==> config.mk <==
export PLATFORM = ihp-sg13g2
export DESIGN_NAME = bram_arbiter_2p18x8b
export DESIGN_NICKNAME = d
export VERILOG_FILES = /design/src/rtl/bram_arbiter_2p18x8b.sv
export SDC_FILE = /design/constraint.sdc
export NUM_CORES = 1
export LEC_CHECK = 0
export CAP_MARGIN = 5
export CORE_MARGIN = 22
export CORE_UTILIZATION = 62
export DETAILED_ROUTE_END_ITERATION = 8
export DONT_BUFFER_PORTS = 1
export PLACE_DENSITY = 0.79
export SYNTH_ARGS = -nofsm -noshare
export SYNTH_HDL_FRONTEND = slang
export SYNTH_SLANG_ARGS = --single-unit
==> constraint.sdc <==
create_clock -name clka -period 1.4 [get_ports clka]
set_clock_uncertainty 0.15 [all_clocks]
set_input_delay 0.07 -clock clka [delete_from_list [all_inputs] [get_ports clka]]
set_output_delay 0.07 -clock clka [all_outputs]
set_load 0.02 [all_outputs]
==> src/rtl/bram_arbiter_2p18x8b.sv <==
// Round-robin arbiter and command sequencer sharing one single-port frame BRAM
// between the image loader (port 0) and the median-filter window fetcher (port 1).
module bram_arbiter_2p18x8b #(
    parameter int ADDR_WIDTH = 18,
    parameter int DATA_WIDTH = 8,
    parameter int RD_LATENCY = 2
) (
    input  logic                  clka,
    input  logic                  rst,
    // Port 0 request / response
    input  logic                  req0_valid,
    output logic                  req0_ready,
    input  logic                  req0_we,
    input  logic [ADDR_WIDTH-1:0] req0_addr,
    input  logic [DATA_WIDTH-1:0] req0_wdata,
    output logic                  rsp0_valid,
    output logic [DATA_WIDTH-1:0] rsp0_data,
    // Port 1 request / response
    input  logic                  req1_valid,
    output logic                  req1_ready,
    input  logic                  req1_we,
    input  logic [ADDR_WIDTH-1:0] req1_addr,
    input  logic [DATA_WIDTH-1:0] req1_wdata,
    output logic                  rsp1_valid,
    output logic [DATA_WIDTH-1:0] rsp1_data,
    // BRAM port A
    output logic                  bram_ena,
    output logic                  bram_wea,
    output logic [ADDR_WIDTH-1:0] bram_addra,
    output logic [DATA_WIDTH-1:0] bram_dina,
    input  logic [DATA_WIDTH-1:0] bram_douta,
    output logic                  busy
);

    // Handshake: a request is accepted on the rising edge where reqN_valid and
    // reqN_ready are both high; the requester holds we/addr/wdata stable until then.
    // Responses are never back-pressured: rspN_valid is a single-cycle pulse.

    logic                  last_q, last_d;    // id of the last granted port
    logic                  grant0, grant1;
    logic                  accept;
    logic                  acc_we;
    logic [ADDR_WIDTH-1:0] acc_addr;
    logic [DATA_WIDTH-1:0] acc_wdata;

    logic                  ena_q, ena_d;
    logic                  wea_q, wea_d;
    logic [ADDR_WIDTH-1:0] addra_q, addra_d;
    logic [DATA_WIDTH-1:0] dina_q, dina_d;

    // Stage 0 travels alongside the command register; stage RD_LATENCY lines up
    // with valid douta.
    logic [RD_LATENCY:0]   tag_vld_q, tag_vld_d;
    logic [RD_LATENCY:0]   tag_id_q, tag_id_d;

    always_comb begin
        grant0    = 1'b0;
        grant1    = 1'b0;
        accept    = 1'b0;
        acc_we    = 1'b0;
        acc_addr  = req0_addr;
        acc_wdata = req0_wdata;
        last_d    = last_q;

        if (!rst) begin
            grant0 = req0_valid && (!req1_valid || last_q);
            grant1 = req1_valid && !grant0;
        end
        accept = grant0 || grant1;

        if (grant1) begin
            acc_we    = req1_we;
            acc_addr  = req1_addr;
            acc_wdata = req1_wdata;
        end else if (grant0) begin
            acc_we    = req0_we;
            acc_addr  = req0_addr;
            acc_wdata = req0_wdata;
        end

        if (accept) begin
            last_d = grant1;
        end
    end

    always_comb begin
        ena_d     = accept;
        wea_d     = accept && acc_we;
        addra_d   = accept ? acc_addr : addra_q;
        dina_d    = accept ? acc_wdata : dina_q;
        tag_vld_d = {tag_vld_q[RD_LATENCY-1:0], accept && !acc_we};
        tag_id_d  = {tag_id_q[RD_LATENCY-1:0], grant1};
    end

    always_ff @(posedge clka) begin
        if (rst) begin
            last_q    <= 1'b1;   // port 0 wins the first contended cycle
            ena_q     <= 1'b0;
            wea_q     <= 1'b0;
            addra_q   <= '0;
            dina_q    <= '0;
            tag_vld_q <= '0;
            tag_id_q  <= '0;
        end else begin
            last_q    <= last_d;
            ena_q     <= ena_d;
            wea_q     <= wea_d;
            addra_q   <= addra_d;
            dina_q    <= dina_d;
            tag_vld_q <= tag_vld_d;
            tag_id_q  <= tag_id_d;
        end
    end

    assign req0_ready = grant0;
    assign req1_ready = grant1;

    assign rsp0_valid = tag_vld_q[RD_LATENCY] && !tag_id_q[RD_LATENCY];
    assign rsp1_valid = tag_vld_q[RD_LATENCY] && tag_id_q[RD_LATENCY];
    assign rsp0_data  = bram_douta;
    assign rsp1_data  = bram_douta;

    assign bram_ena   = ena_q;
    assign bram_wea   = wea_q;
    assign bram_addra = addra_q;
    assign bram_dina  = dina_q;

    assign busy = ena_q || (|tag_vld_q);

endmodule

==> ihp-sg13g2_excerpts/config.mk <==
# Some lines of ihp-sg13g2/config.mk
# A value set with ?= is a default, which the design's own settings replace.
export DONT_USE_CELLS += \
sg13g2_lgcp_1 \
sg13g2_sighold \
sg13g2_slgcp_1 \
sg13g2_dfrbp_2
export IO_PLACER_V ?= Metal2
export IO_PLACER_H ?= Metal3
export MIN_ROUTING_LAYER    ?= Metal2
export MAX_ROUTING_LAYER    ?= Metal5
==> ihp-sg13g2_excerpts/tech.lef <==
# Some lines of ihp-sg13g2/lef/sg13g2_tech.lef
LAYER Metal1
  TYPE ROUTING ;
  DIRECTION HORIZONTAL ;
  PITCH 0.42 ;
  WIDTH 0.16 ;
END Metal1
LAYER Metal2
  TYPE ROUTING ;
  DIRECTION VERTICAL ;
  PITCH 0.48 ;
  WIDTH 0.20 ;
END Metal2
LAYER Metal3
  TYPE ROUTING ;
  DIRECTION HORIZONTAL ;
  PITCH 0.42 ;
  WIDTH 0.20 ;
END Metal3
LAYER Metal4
  TYPE ROUTING ;
  DIRECTION VERTICAL ;
  PITCH 0.48 ;
  WIDTH 0.20 ;
END Metal4
LAYER Metal5
  TYPE ROUTING ;
  DIRECTION HORIZONTAL ;
  PITCH 0.42 ;
  WIDTH 0.20 ;
END Metal5
# Some lines of ihp-sg13g2/lef/sg13g2_stdcell.lef
SITE CoreSite
  CLASS CORE ;
  SIZE 0.48 BY 3.78 ;
END CoreSite
==> ihp-sg13g2_excerpts/setRC.tcl <==
# Some lines of ihp-sg13g2/setRC.tcl
# kohm/um and pF/um, for estimates until the routed wires are extracted.
set_layer_rc -layer Metal2 -resistance 2.53519E-03 -capacitance 1.69121E-04
set_layer_rc -layer Metal3 -resistance 1.54329E-03 -capacitance 1.82832E-04
set_layer_rc -layer Metal4 -resistance 6.31424E-04 -capacitance 1.66454E-04
set_layer_rc -layer Metal5 -resistance 6.84051E-04 -capacitance 8.57431E-05
set_wire_rc -signal -resistance 2.07259E-03 -capacitance 1.73072E-04
set_wire_rc -clock -resistance 2.48603E-03 -capacitance 1.44812E-04
==> ihp-sg13g2_excerpts/cells.lib <==
/* Parts of the Liberty data used for synthesis and timing (excerpt, values as in the source).
   Cells: for some kinds of gate, the type with the most total area after synthesis of run 1. It
   also covers part of the worst setup path after synthesis of run 1. Some of that path's arcs have
   their delay table, in full. The other tables are samples, cut to their first index points.
   Everything else is left out. */
/* ihp-sg13g2/lib/sg13g2_stdcell_typ_1p20V_25C.lib */
library (sg13g2_stdcell_typ_1p20V_25C) {
  delay_model : table_lookup;
  capacitive_load_unit (1,pf);
  leakage_power_unit : "1pW";
  time_unit : "1ns";
  voltage_unit : "1V";
  nom_temperature : 25;
  nom_voltage : 1.2;
  operating_conditions (sg13g2_stdcell_typ_1p20V_25C) {
    process : 1;
    temperature : 25;
    voltage : 1.2;
  }
  lu_table_template (TIMING_DELAY_7x7ds1) {
    variable_1 : input_net_transition;
    variable_2 : total_output_net_capacitance;
  }
  power_lut_template (passive_POWER_7x1ds1) {
    variable_1 : input_transition_time;
  }
  cell (sg13g2_a221oi_1) {
    area : 14.5152;
    cell_leakage_power : 157.856;
    pin (Y) {
      direction : "output";
      function : "!((A1*A2)+(B1*B2)+C1)";
    }
    pin (A1) {
      direction : "input";
      capacitance : 0.00296655;
    }
    pin (A2) {
      direction : "input";
      capacitance : 0.00300247;
    }
    pin (B1) {
      direction : "input";
      capacitance : 0.00292453;
    }
    pin (B2) {
      direction : "input";
      capacitance : 0.00302059;
    }
    pin (C1) {
      direction : "input";
      capacitance : 0.0028559;
    }
  }
  cell (sg13g2_and3_1) {
    area : 12.7008;
    cell_leakage_power : 146.662;
    pin (X) {
      direction : "output";
      function : "(A*B*C)";
    }
    pin (A) {
      direction : "input";
      capacitance : 0.00253572;
    }
    pin (B) {
      direction : "input";
      capacitance : 0.00251441;
    }
    pin (C) {
      direction : "input";
      capacitance : 0.00252248;
    }
  }
  cell (sg13g2_dfrbpq_1) {
    area : 48.9888;
    cell_leakage_power : 510.516;
    pin (Q) {
      direction : "output";
      function : "IQ";
      timing () {
        related_pin : "CLK";
        timing_sense : non_unate;
        timing_type : rising_edge;
        cell_rise (TIMING_DELAY_7x7ds1) {
          index_1 ("0.0186, 0.0966, 0.174, 0.3294, 0.6408, 1.263, 2.5074");
          index_2 ("0.001, 0.0234, 0.039, 0.0648, 0.108, 0.18, 0.3");
          values ( \
            "0.156312, 0.221556, 0.264872, 0.336742, 0.456284, 0.655461, 0.98727", \
            "0.193883, 0.259702, 0.303134, 0.374646, 0.494267, 0.693571, 1.02603", \
            "0.219552, 0.28525, 0.328671, 0.400172, 0.519756, 0.718981, 1.05283", \
            "0.258003, 0.323679, 0.367198, 0.438686, 0.558207, 0.75734, 1.0894", \
            "0.313349, 0.378983, 0.422406, 0.494019, 0.613563, 0.812697, 1.14462", \
            "0.389671, 0.455303, 0.498808, 0.570266, 0.689911, 0.889149, 1.22102", \
            "0.492522, 0.55849, 0.601935, 0.673454, 0.793027, 0.992345, 1.32417" \
          );
        }
      }
    }
    pin (CLK) {
      direction : "input";
      capacitance : 0.00276968;
      internal_power () {
        rise_power (passive_POWER_7x1ds1) {
          index_1 ("0.0186, 0.0966, 0.174");
          values ( \
            "0.0110468, 0.0106605, 0.0106869" \
          );
        }
      }
    }
    pin (D) {
      direction : "input";
      capacitance : 0.00141962;
    }
    pin (RESET_B) {
      direction : "input";
      capacitance : 0.00508666;
    }
    ff (IQ,IQN) {
      clear : "RESET_B'";
      clocked_on : "CLK";
      next_state : "D";
    }
  }
  cell (sg13g2_nand2_2) {
    area : 10.8864;
    pin (Y) {
      direction : "output";
      function : "!(A*B)";
      timing () {
        related_pin : "A";
        timing_sense : negative_unate;
        timing_type : combinational;
        cell_fall (TIMING_DELAY_7x7ds1) {
          index_1 ("0.0186, 0.0966, 0.174, 0.3294, 0.6408, 1.263, 2.5074");
          index_2 ("0.001, 0.0468, 0.078, 0.1296, 0.216, 0.36, 0.6");
          values ( \
            "0.027759, 0.128487, 0.194985, 0.3049, 0.488909, 0.795165, 1.30555", \
            "0.0486642, 0.169885, 0.237191, 0.347275, 0.531201, 0.837848, 1.34838", \
            "0.0604594, 0.205843, 0.277278, 0.388975, 0.572965, 0.879277, 1.39052", \
            "0.0763355, 0.262417, 0.345925, 0.467489, 0.655471, 0.962134, 1.4726", \
            "0.099341, 0.346731, 0.452737, 0.598365, 0.809961, 1.12933, 1.64114", \
            "0.131764, 0.467953, 0.607116, 0.796369, 1.05556, 1.42464, 1.97195", \
            "0.178595, 0.631576, 0.82412, 1.07624, 1.41814, 1.88283, 2.53313" \
          );
        }
      }
    }
    pin (A) {
      direction : "input";
      capacitance : 0.00559162;
    }
    pin (B) {
      direction : "input";
      capacitance : 0.00571313;
    }
  }
  cell (sg13g2_or3_1) {
    area : 12.7008;
    cell_leakage_power : 121.923;
    pin (X) {
      direction : "output";
      function : "(A+B+C)";
    }
    pin (A) {
      direction : "input";
      capacitance : 0.00259423;
    }
    pin (B) {
      direction : "input";
      capacitance : 0.00252763;
    }
    pin (C) {
      direction : "input";
      capacitance : 0.00240308;
    }
  }
}
Cells and area after synthesis of run 1, for the excerpt's cell types
Cells by type: dfrbpq_1 (number 35, area of all instances 1714.6 µm²); a221oi_1 (number 26, area of all instances 377.4 µm²); and3_1 (number 26, area of all instances 330.2 µm²); or3_1 (number 26, area of all instances 330.2 µm²); nand2_2 (number 1, area of all instances 10.9 µm²); other types (17) (number 116, area of all instances 1068.7 µm²); all cells (number 230, area of all instances 3832.0 µm²).

Worst setup path after synthesis of run 1, arc by arc
No wires, ideal clock.

Path kind: reg2reg. Clock arrival at the launching flip-flop: 0.0000 ns.

Arc by arc: dfrbpq_1 (timing arc CLK -> Q, edge in and out rise -> rise, input transition 0.0000 ns, load capacitance 0.0114 pF, arc delay 0.1776 ns, output arrival 0.1776 ns); nand2_2 (timing arc A -> Y, edge in and out rise -> fall, input transition 0.0572 ns, load capacitance 0.0070 pF, arc delay 0.0527 ns, output arrival 0.2304 ns); buf_2 (timing arc A -> X, edge in and out fall -> fall, input transition 0.0403 ns, load capacitance 0.0240 pF, arc delay 0.1022 ns, output arrival 0.3326 ns); buf_1 (timing arc A -> X, edge in and out fall -> fall, input transition 0.0495 ns, load capacitance 0.0293 pF, arc delay 0.1347 ns, output arrival 0.4673 ns); a221oi_1 (timing arc B1 -> Y, edge in and out fall -> rise, input transition 0.0977 ns, load capacitance 0.0025 pF, arc delay 0.1360 ns, output arrival 0.6033 ns); or3_1 (timing arc C -> X, edge in and out rise -> rise, input transition 0.1025 ns, load capacitance 0.0014 pF, arc delay 0.0956 ns, output arrival 0.6989 ns).

Arrival time: 0.6989 ns. Required time: 1.1342 ns. Slack: 0.4353 ns.

==> results of run 1 <==
[Yosys cell counts]
library cell,n,area [µm²]
sg13g2_dfrbpq_1,35,1710
sg13g2_and2_1,29,263
sg13g2_buf_1,28,203
sg13g2_nand2b_1,28,254
sg13g2_a221oi_1,26,377
sg13g2_and3_1,26,330
sg13g2_or3_1,26,330
sg13g2_nor2b_1,6,54.4
sg13g2_buf_2,4,36.3
sg13g2_a21oi_1,3,27.2
sg13g2_buf_4,3,43.5
sg13g2_buf_8,3,70.8
sg13g2_inv_1,2,10.9
sg13g2_nand3_1,2,18.1
sg13g2_nand3b_1,2,25.4
sg13g2_nand2_1,1,7.26
sg13g2_nand2_2,1,10.9
sg13g2_nor2_1,1,7.26
sg13g2_nor3_2,1,16.3
sg13g2_o21ai_1,1,9.07
sg13g2_or4_1,1,14.5
sg13g2_tiehi,1,7.26
[critical path: stages]
cell and delay [ns]:
sg13g2_dlygate4sd3_1 0.41, sg13g2_buf_1 0.12, sg13g2_buf_1 0.15, sg13g2_a21oi_1 0.09
sg13g2_dlygate4sd3_1 0.38
[cells by family after synthesis]
logic type | after synthesis | share of synthesized area, %
compound gates | 30 | 10.8
buf+inv | 40 | 9.52
flops | 35 | 44.7
other cells | 1 | 0.189
simple gates | 124 | 34.8
[layout by cell type (no fill, tap or decap), types with 2 or more instances in the layout]
| cell type | instances |
|---|---|
| sg13g2_dlygate4sd3_1 | 67 |
| sg13g2_dfrbpq_1 | 35 |
| sg13g2_tiehi | 35 |
| sg13g2_and2_1 | 29 |
| sg13g2_buf_1 | 29 |
| sg13g2_nand2b_1 | 28 |
| sg13g2_and3_1 | 26 |
| sg13g2_a221oi_1 | 26 |
| sg13g2_or3_1 | 26 |
| sg13g2_buf_4 | 9 |
| sg13g2_inv_1 | 7 |
| sg13g2_nor2b_1 | 6 |
| sg13g2_buf_2 | 4 |
| sg13g2_a21oi_1 | 3 |
| sg13g2_nand3_1 | 2 |
| sg13g2_nand3b_1 | 2 |
[stage by stage]
| step | instances | worst slack [ns] |
|---|---|---|
| CTS | 335 | 0.0550 |
| finish | 340 | 0.115 |
| global placement | 254 | 0.315 |
| detailed placement | 254 | 0.247 |
| floorplan | 264 | 0.435 |
| global route | 340 | 0.0789 |
[routing by layer]
layer | vias to the layer above | wire length (µm)
Metal4 | 0 | 698
Metal5 | - | 0
Metal1 | 1018 | -
Metal3 | 94 | 4590
Metal2 | 986 | 5550
[final cells by class]
class | count | area, µm² | area share, %
Inverter | 2 | 10.9 | 0.208
Tie cell | 35 | 254 | 4.86
Timing Repair Buffer | 100 | 1340 | 25.7
Clock buffer | 9 | 131 | 2.50
Sequential cell | 35 | 1710 | 32.8
Multi-Input combinational cell | 154 | 1750 | 33.4
Clock inverter | 5 | 27.2 | 0.521
[how the worst max path moves through the flow]
stage | endpoint | slack (ns) | cells after the start
5_1_grt | bram_addra[6]$_SDFFE_PP0P_ | 0.08 | 5
3_5_place_dp | bram_addra[7]$_SDFFE_PP0P_ | 0.25 | 5
2_1_floorplan | bram_addra[12]$_SDFFE_PP0P_ | 0.44 | 5
3_3_place_gp | bram_addra[9]$_SDFFE_PP0P_ | 0.32 | 5
6_report | tag_vld_q[0]$_SDFF_PP0_ | 0.11 | 5
4_1_cts | tag_vld_q[0]$_SDFF_PP0_ | 0.05 | 3
[flip-flops by register name, indices dropped and copies added, names as in the netlist]
signal / flops
tag_id_q: 3
bram_addra: 18
tag_vld_q: 3
bram_dina: 8
bram_ena: 1
bram_wea: 1
last_q: 1
[what timing repair did]
action	in CTS	in global routing
hold buffers	67	0
hold endpoints to repair	50	0
setup buffers	0	0
[power breakdown]
part	internal (µW)	switching [µW]
Combinational	187	153
Clock	246	246
Sequential	1440	74.7
Total	1870	474
==> impl_metrics.prom, run 1 <==
# TYPE chip_impl_metric gauge
chip_impl_info{name="timing.hold.worst.start",value="req0_valid"} 1
chip_impl_metric{name="globalRoutemetal2Util",unit="%"} 25.3
chip_impl_metric{name="worstPathMaxFanout",unit=""} 8
chip_impl_metric{name="grtUsagemetal4",unit="%"} 1.41
chip_impl_metric{name="maxSlewHeadroom",unit="%"} 88.9
chip_impl_info{name="grt_most_used_layer",value="Metal2"} 1
chip_impl_metric{name="groute.layer.metal3.usage",unit="%"} 13.8
chip_impl_info{name="cp_endpoint_kind",value="flip-flop"} 1
chip_impl_metric{name="nFillCells",unit=""} 170
chip_impl_metric{name="place.port_buffers",unit=""} 0
chip_impl_metric{name="worstPathRequired",unit="ns"} 1.35
chip_impl_metric{name="floorplan.die.height",unit="µm"} 123
chip_impl_info{name="worstHoldPathType",value="primary input to flip-flop"} 1
chip_impl_metric{name="max-clock-path-buffers",unit=""} 2
chip_impl_info{name="result_of_the_run",value="completed"} 1
chip_impl_metric{name="wl",unit="µm"} 10800
chip_impl_metric{name="fp.dieArea",unit="µm²"} 15000
chip_impl_metric{name="worstRegToRegCells",unit=""} 5
chip_impl_metric{name="fp-row-count",unit=""} 20
chip_impl_metric{name="avgViaCountPerCell",unit=""} 6.17
chip_impl_metric{name="core_area",unit="µm²"} 5910
chip_impl_info{name="ctsRootBufferMaster",value="sg13g2_buf_4"} 1
chip_impl_metric{name="yosys_register_bits",unit=""} 35
chip_impl_metric{name="antenna_found_initial",unit=""} 0
chip_impl_metric{name="tritoncts.num_buffers",unit=""} 9
chip_impl_metric{name="dpl.hpwl",unit="µm"} 6820
chip_impl_metric{name="final_core_utilization",unit="%"} 88.3
chip_impl_metric{name="worstMarginPinSlew",unit="ns"} 0.279
chip_impl_metric{name="drv.max_cap_violation_count",unit=""} 0
chip_impl_metric{name="routed-via-count",unit=""} 2098
chip_impl_metric{name="synth.yosys.warnings",unit=""} 1
chip_impl_metric{name="final_total_pwr",unit="µW"} 2340
chip_impl_info{name="timing.rr.start",value="last_q$_SDFFE_PP1P_"} 1
chip_impl_metric{name="grt_max_degree",unit=""} 35
chip_impl_metric{name="drt-wirelength-per-cell",unit="µm"} 31.9
chip_impl_metric{name="hold_violations",unit=""} 0
chip_impl_metric{name="clock_sinks",unit=""} 35
chip_impl_metric{name="tapCellCount",unit=""} 0
chip_impl_metric{name="drive_above_1_share",unit="%"} 4.41
chip_impl_metric{name="grt_first_pass_wirelength",unit="µm"} 16200
chip_impl_metric{name="htree_num_levels",unit=""} 3
chip_impl_metric{name="fanout_violations",unit=""} 0
chip_impl_metric{name="setup-violations-final",unit=""} 0
chip_impl_metric{name="leakage",unit="µW"} 0.0956
chip_impl_metric{name="fmaxAchievable",unit="GHz"} 0.778
chip_impl_metric{name="final.hold.worst_slack",unit="ns"} 0.0227
chip_impl_info{name="hold_end",value="bram_addra[1]$_SDFFE_PP0P_"} 1
chip_impl_metric{name="drcViolationCount",unit=""} 0
chip_impl_info{name="criticalPathCategory",value="primary input to flip-flop"} 1
chip_impl_info{name="r2r_end",value="bram_addra[6]$_SDFFE_PP0P_"} 1
chip_impl_metric{name="drt_first_pass_iters",unit=""} 4
chip_impl_metric{name="globalRouteOverflowTotal",unit=""} 0
chip_impl_metric{name="initial_utilization",unit="%"} 64.8
chip_impl_metric{name="finalSetupTns",unit="ns"} 0
chip_impl_metric{name="synthesis.area",unit="µm²"} 3830
chip_impl_metric{name="ir_worst_vdd",unit="mV"} 3.02
chip_impl_metric{name="worstPathArrival",unit="ns"} 1.24
chip_impl_metric{name="drt_first_iter_violations",unit=""} 171
chip_impl_metric{name="track_usage",unit="%"} 9.70
chip_impl_info{name="rsz0062_at_grt",value="no"} 1
chip_impl_info{name="timing.critical_path.from",value="rst"} 1
chip_impl_metric{name="die_width",unit="µm"} 123
chip_impl_metric{name="placement.cell_area",unit="µm²"} 3940
chip_impl_metric{name="number_of_i_o_pins",unit=""} 115
chip_impl_info{name="startpoint_type",value="primary input"} 1
chip_impl_metric{name="cts_resized",unit=""} 0
chip_impl_metric{name="globalplace.congestion",unit=""} 0.562
chip_impl_metric{name="r2r_slack",unit="ns"} 0.16
chip_impl_metric{name="post_synth_num_cell_types",unit=""} 22
chip_impl_metric{name="finalCriticalPeriod",unit="ns"} 1.29
chip_impl_metric{name="worst_skew_pair.late_latency",unit="ns"} 0.21
chip_impl_metric{name="final_max_slew_viol_count",unit=""} 0
chip_impl_metric{name="hold_path_depth",unit=""} 3
chip_impl_metric{name="yosysSeqAreaShare",unit="%"} 44.7
chip_impl_metric{name="vias_in_the_first_global_route",unit=""} 2169
chip_impl_info{name="clock_tree_from_tritoncts",value="done"} 1
chip_impl_metric{name="syn_area_per_cell",unit="µm²"} 16.7
chip_impl_metric{name="syn-instance-count",unit=""} 230
chip_impl_metric{name="nNetsFinal",unit=""} 403
chip_impl_metric{name="clk_transition_reported_paths",unit="ns"} 0.04
chip_impl_metric{name="flow.area_growth_from_synthesis",unit="%"} 36.3
chip_impl_metric{name="p_per_area",unit="nW/µm²"} 449
chip_impl_metric{name="antenna_cells_inserted",unit=""} 0
chip_impl_metric{name="fin_crit_sh",unit="%"} 91.8
chip_impl_metric{name="drtAntennaViolNets",unit=""} 0
chip_impl_metric{name="final_cell_area",unit="µm²"} 5220
Note: power is estimated with default switching activity, not from simulation.
==> run 2, diff against run 1 <==
- CELL_PAD_IN_SITES_DETAIL_PLACEMENT: unset -> 1
- CELL_PAD_IN_SITES_GLOBAL_PLACEMENT: unset -> 1
- CORE_UTILIZATION: 62 -> 47
==> run 2 against run 1 <==
Net effect:
- global-route usage decreased by 0.84 points
- critical path depth increased by 1
- setup slack got worse by 0.056 ns
- routed wire length increased by 9.2%
- flip-flop and latch count unchanged
- non-clock buffer count increased by 4
- clock-buffer cell count unchanged
- critical path type unchanged
==> impl_metrics.prom, run 2 (synthesis gave the netlist of run 1 again) <==
# TYPE chip_impl_metric gauge
chip_impl_info{name="result_of_the_run",value="completed"} 1
chip_impl_metric{name="routed-via-count",unit=""} 2060
chip_impl_metric{name="cts_setup_buffers",unit=""} 0
chip_impl_info{name="timing.critical_path.from",value="rst"} 1
chip_impl_metric{name="worstPathArrival",unit="ns"} 1.30
chip_impl_metric{name="vias_in_the_first_global_route",unit=""} 2133
chip_impl_metric{name="drv.max_cap_violation_count",unit=""} 0
chip_impl_metric{name="drive_above_1_share",unit="%"} 5.23
chip_impl_metric{name="antenna_cells_inserted",unit=""} 0
chip_impl_metric{name="die_width",unit="µm"} 134
chip_impl_metric{name="dp_cell_count",unit=""} 256
chip_impl_metric{name="fp.dieArea",unit="µm²"} 18000
chip_impl_metric{name="fanout_violations",unit=""} 0
chip_impl_metric{name="finalCriticalPeriod",unit="ns"} 1.34
chip_impl_metric{name="htree_num_levels",unit=""} 3
chip_impl_metric{name="final_max_slew_viol_count",unit=""} 0
chip_impl_metric{name="fmaxAchievable",unit="GHz"} 0.745
chip_impl_metric{name="tapCellCount",unit=""} 0
chip_impl_metric{name="worst_skew_pair.late_latency",unit="ns"} 0.23
chip_impl_metric{name="clock_sinks",unit=""} 35
chip_impl_info{name="criticalPathCategory",value="primary input to flip-flop"} 1
chip_impl_metric{name="wl",unit="µm"} 11800
chip_impl_info{name="clock_tree_from_tritoncts",value="done"} 1
chip_impl_metric{name="hold_violations",unit=""} 0
chip_impl_metric{name="drt_first_iter_violations",unit=""} 143
chip_impl_metric{name="place.port_buffers",unit=""} 0
chip_impl_metric{name="nFillCells",unit=""} 485
chip_impl_metric{name="fp-row-count",unit=""} 23
chip_impl_metric{name="fin_crit_sh",unit="%"} 95.8
chip_impl_metric{name="p_per_area",unit="nW/µm²"} 449
chip_impl_metric{name="finalSetupTns",unit="ns"} 0
chip_impl_info{name="rsz0062_at_grt",value="no"} 1
chip_impl_metric{name="tritoncts.num_buffers",unit=""} 9
chip_impl_metric{name="track_usage",unit="%"} 8.86
chip_impl_info{name="timing.hold.worst.start",value="req0_valid"} 1
chip_impl_metric{name="core_area",unit="µm²"} 7800
chip_impl_info{name="cp_endpoint_kind",value="flip-flop"} 1
chip_impl_metric{name="drcViolationCount",unit=""} 0
chip_impl_metric{name="grt_first_pass_wirelength",unit="µm"} 16800
chip_impl_metric{name="max-clock-path-buffers",unit=""} 2
chip_impl_metric{name="globalRouteOverflowTotal",unit=""} 0
chip_impl_metric{name="drtAntennaViolNets",unit=""} 0
chip_impl_metric{name="clk_transition_reported_paths",unit="ns"} 0.04
chip_impl_metric{name="fin_cells",unit=""} 344
chip_impl_metric{name="globalplace.congestion",unit=""} 0.532
chip_impl_metric{name="grt_max_degree",unit=""} 35
chip_impl_metric{name="flow.area_growth_from_synthesis",unit="%"} 37.8
chip_impl_info{name="startpoint_type",value="primary input"} 1
chip_impl_metric{name="worstMarginPinSlew",unit="ns"} 0.234
chip_impl_info{name="layout.cells.most_common",value="sg13g2_dlygate4sd3_1"} 1
chip_impl_metric{name="setup-violations-final",unit=""} 0
chip_impl_metric{name="antenna_found_initial",unit=""} 0
chip_impl_metric{name="worstPathMaxFanout",unit=""} 8
chip_impl_metric{name="largest_register_ffs",unit=""} 18
chip_impl_metric{name="ir_worst_vdd",unit="mV"} 3.63
chip_impl_metric{name="drt_first_pass_iters",unit=""} 4
chip_impl_metric{name="drt-wirelength-per-cell",unit="µm"} 34.4
chip_impl_metric{name="maxSlewHeadroom",unit="%"} 90.7
chip_impl_metric{name="floorplan.die.height",unit="µm"} 134
chip_impl_metric{name="number_of_i_o_pins",unit=""} 115
chip_impl_info{name="ctsRootBufferMaster",value="sg13g2_buf_4"} 1
chip_impl_metric{name="initial_utilization",unit="%"} 49.1
chip_impl_metric{name="worstPathRequired",unit="ns"} 1.36
chip_impl_metric{name="avgViaCountPerCell",unit=""} 5.99
chip_impl_info{name="timing.rr.start",value="last_q$_SDFFE_PP1P_"} 1
chip_impl_metric{name="leakage",unit="µW"} 0.164
chip_impl_info{name="mostFrequentLayoutCells",value="69 x sg13g2_dlygate4sd3_1, 35 x sg13g2_dfrbpq_1, 35 x sg13g2_tiehi"} 1
chip_impl_metric{name="nNetsFinal",unit=""} 407
chip_impl_metric{name="dpl.hpwl",unit="µm"} 6930
chip_impl_info{name="worstHoldPathType",value="primary input to flip-flop"} 1
## run 2: cell count changes in the layout (fill, tap and decap cells not counted), sizes merged
cell	change
buf	+2
dlygate4sd3	+2
## run 2: repair_timing
item,4_1_cts,5_1_grt
setup endpoints to repair,0,3
hold buffers,69,0
resized for setup,0,6
hold endpoints to repair,50,0
## run 2: worst paths after layout
path | to | depth (start not counted) | slack (ns)
worst max-delay path | bram_wea$_SDFF_PP0_ | 6 | 0.06
worst min-delay path | bram_dina[2]$_SDFFE_PP0P_ | 3 | 0.01
worst max register to register | tag_vld_q[0]$_SDFF_PP0_ | 6 | 0.07
worst min register to register | tag_id_q[1]$_SDFF_PP0_ | 1 | 0.11
## run 2: cell type report
| cell class | count | area (µm²) | area share, % |
|---|---|---|---|
| inverter | 2 | 10.9 | 0.206 |
| timing repair buffer | 104 | 1400 | 26.5 |
| clock buffer | 9 | 131 | 2.47 |
| tie | 35 | 254 | 4.81 |
| multi-input combinational | 154 | 1750 | 33.0 |
| sequential | 35 | 1710 | 32.5 |
| clock inverter | 5 | 27.2 | 0.515 |
## run 2: where the power goes
part	switching, µW	internal (µW)
logic	156	194
clock network	261	246
registers	76.3	1440
total	493	1880
## run 2: through the flow
step / hold slack [ns] / cell area [µm²] / utilization, % / worst slack, ns / total power (µW)
after floorplan: 0.0292 / 4080 / - / 0.435 / 1690
after global placement: -0.0121 / 3950 / 50.6 / 0.341 / 1700
after detailed placement: -0.0129 / 3950 / 50.6 / 0.290 / 1710
after CTS: 0.0153 / 5230 / 67.0 / 0.0245 / 2350
after global routing: 0.0106 / 5280 / 67.7 / 0.0000385 / 2460
final: 0.00970 / 5280 / 67.7 / 0.0585 / 2370
## run 2: metal layers
layer   up-vias  track usage (%)  wire [µm]
Metal5        -                0          0
Metal4        0           0.0795        305
Metal3       55             11.4       4440
Metal2      985             25.8       7090
Metal1     1020                -          -
## run 2: critical path: stages
cell	delay [ns]
sg13g2_dlygate4sd3_1	0.35
sg13g2_buf_1	0.15
sg13g2_buf_4	0.16
sg13g2_buf_2	0.13
sg13g2_a21oi_1	0.05
sg13g2_dlygate4sd3_1	0.39
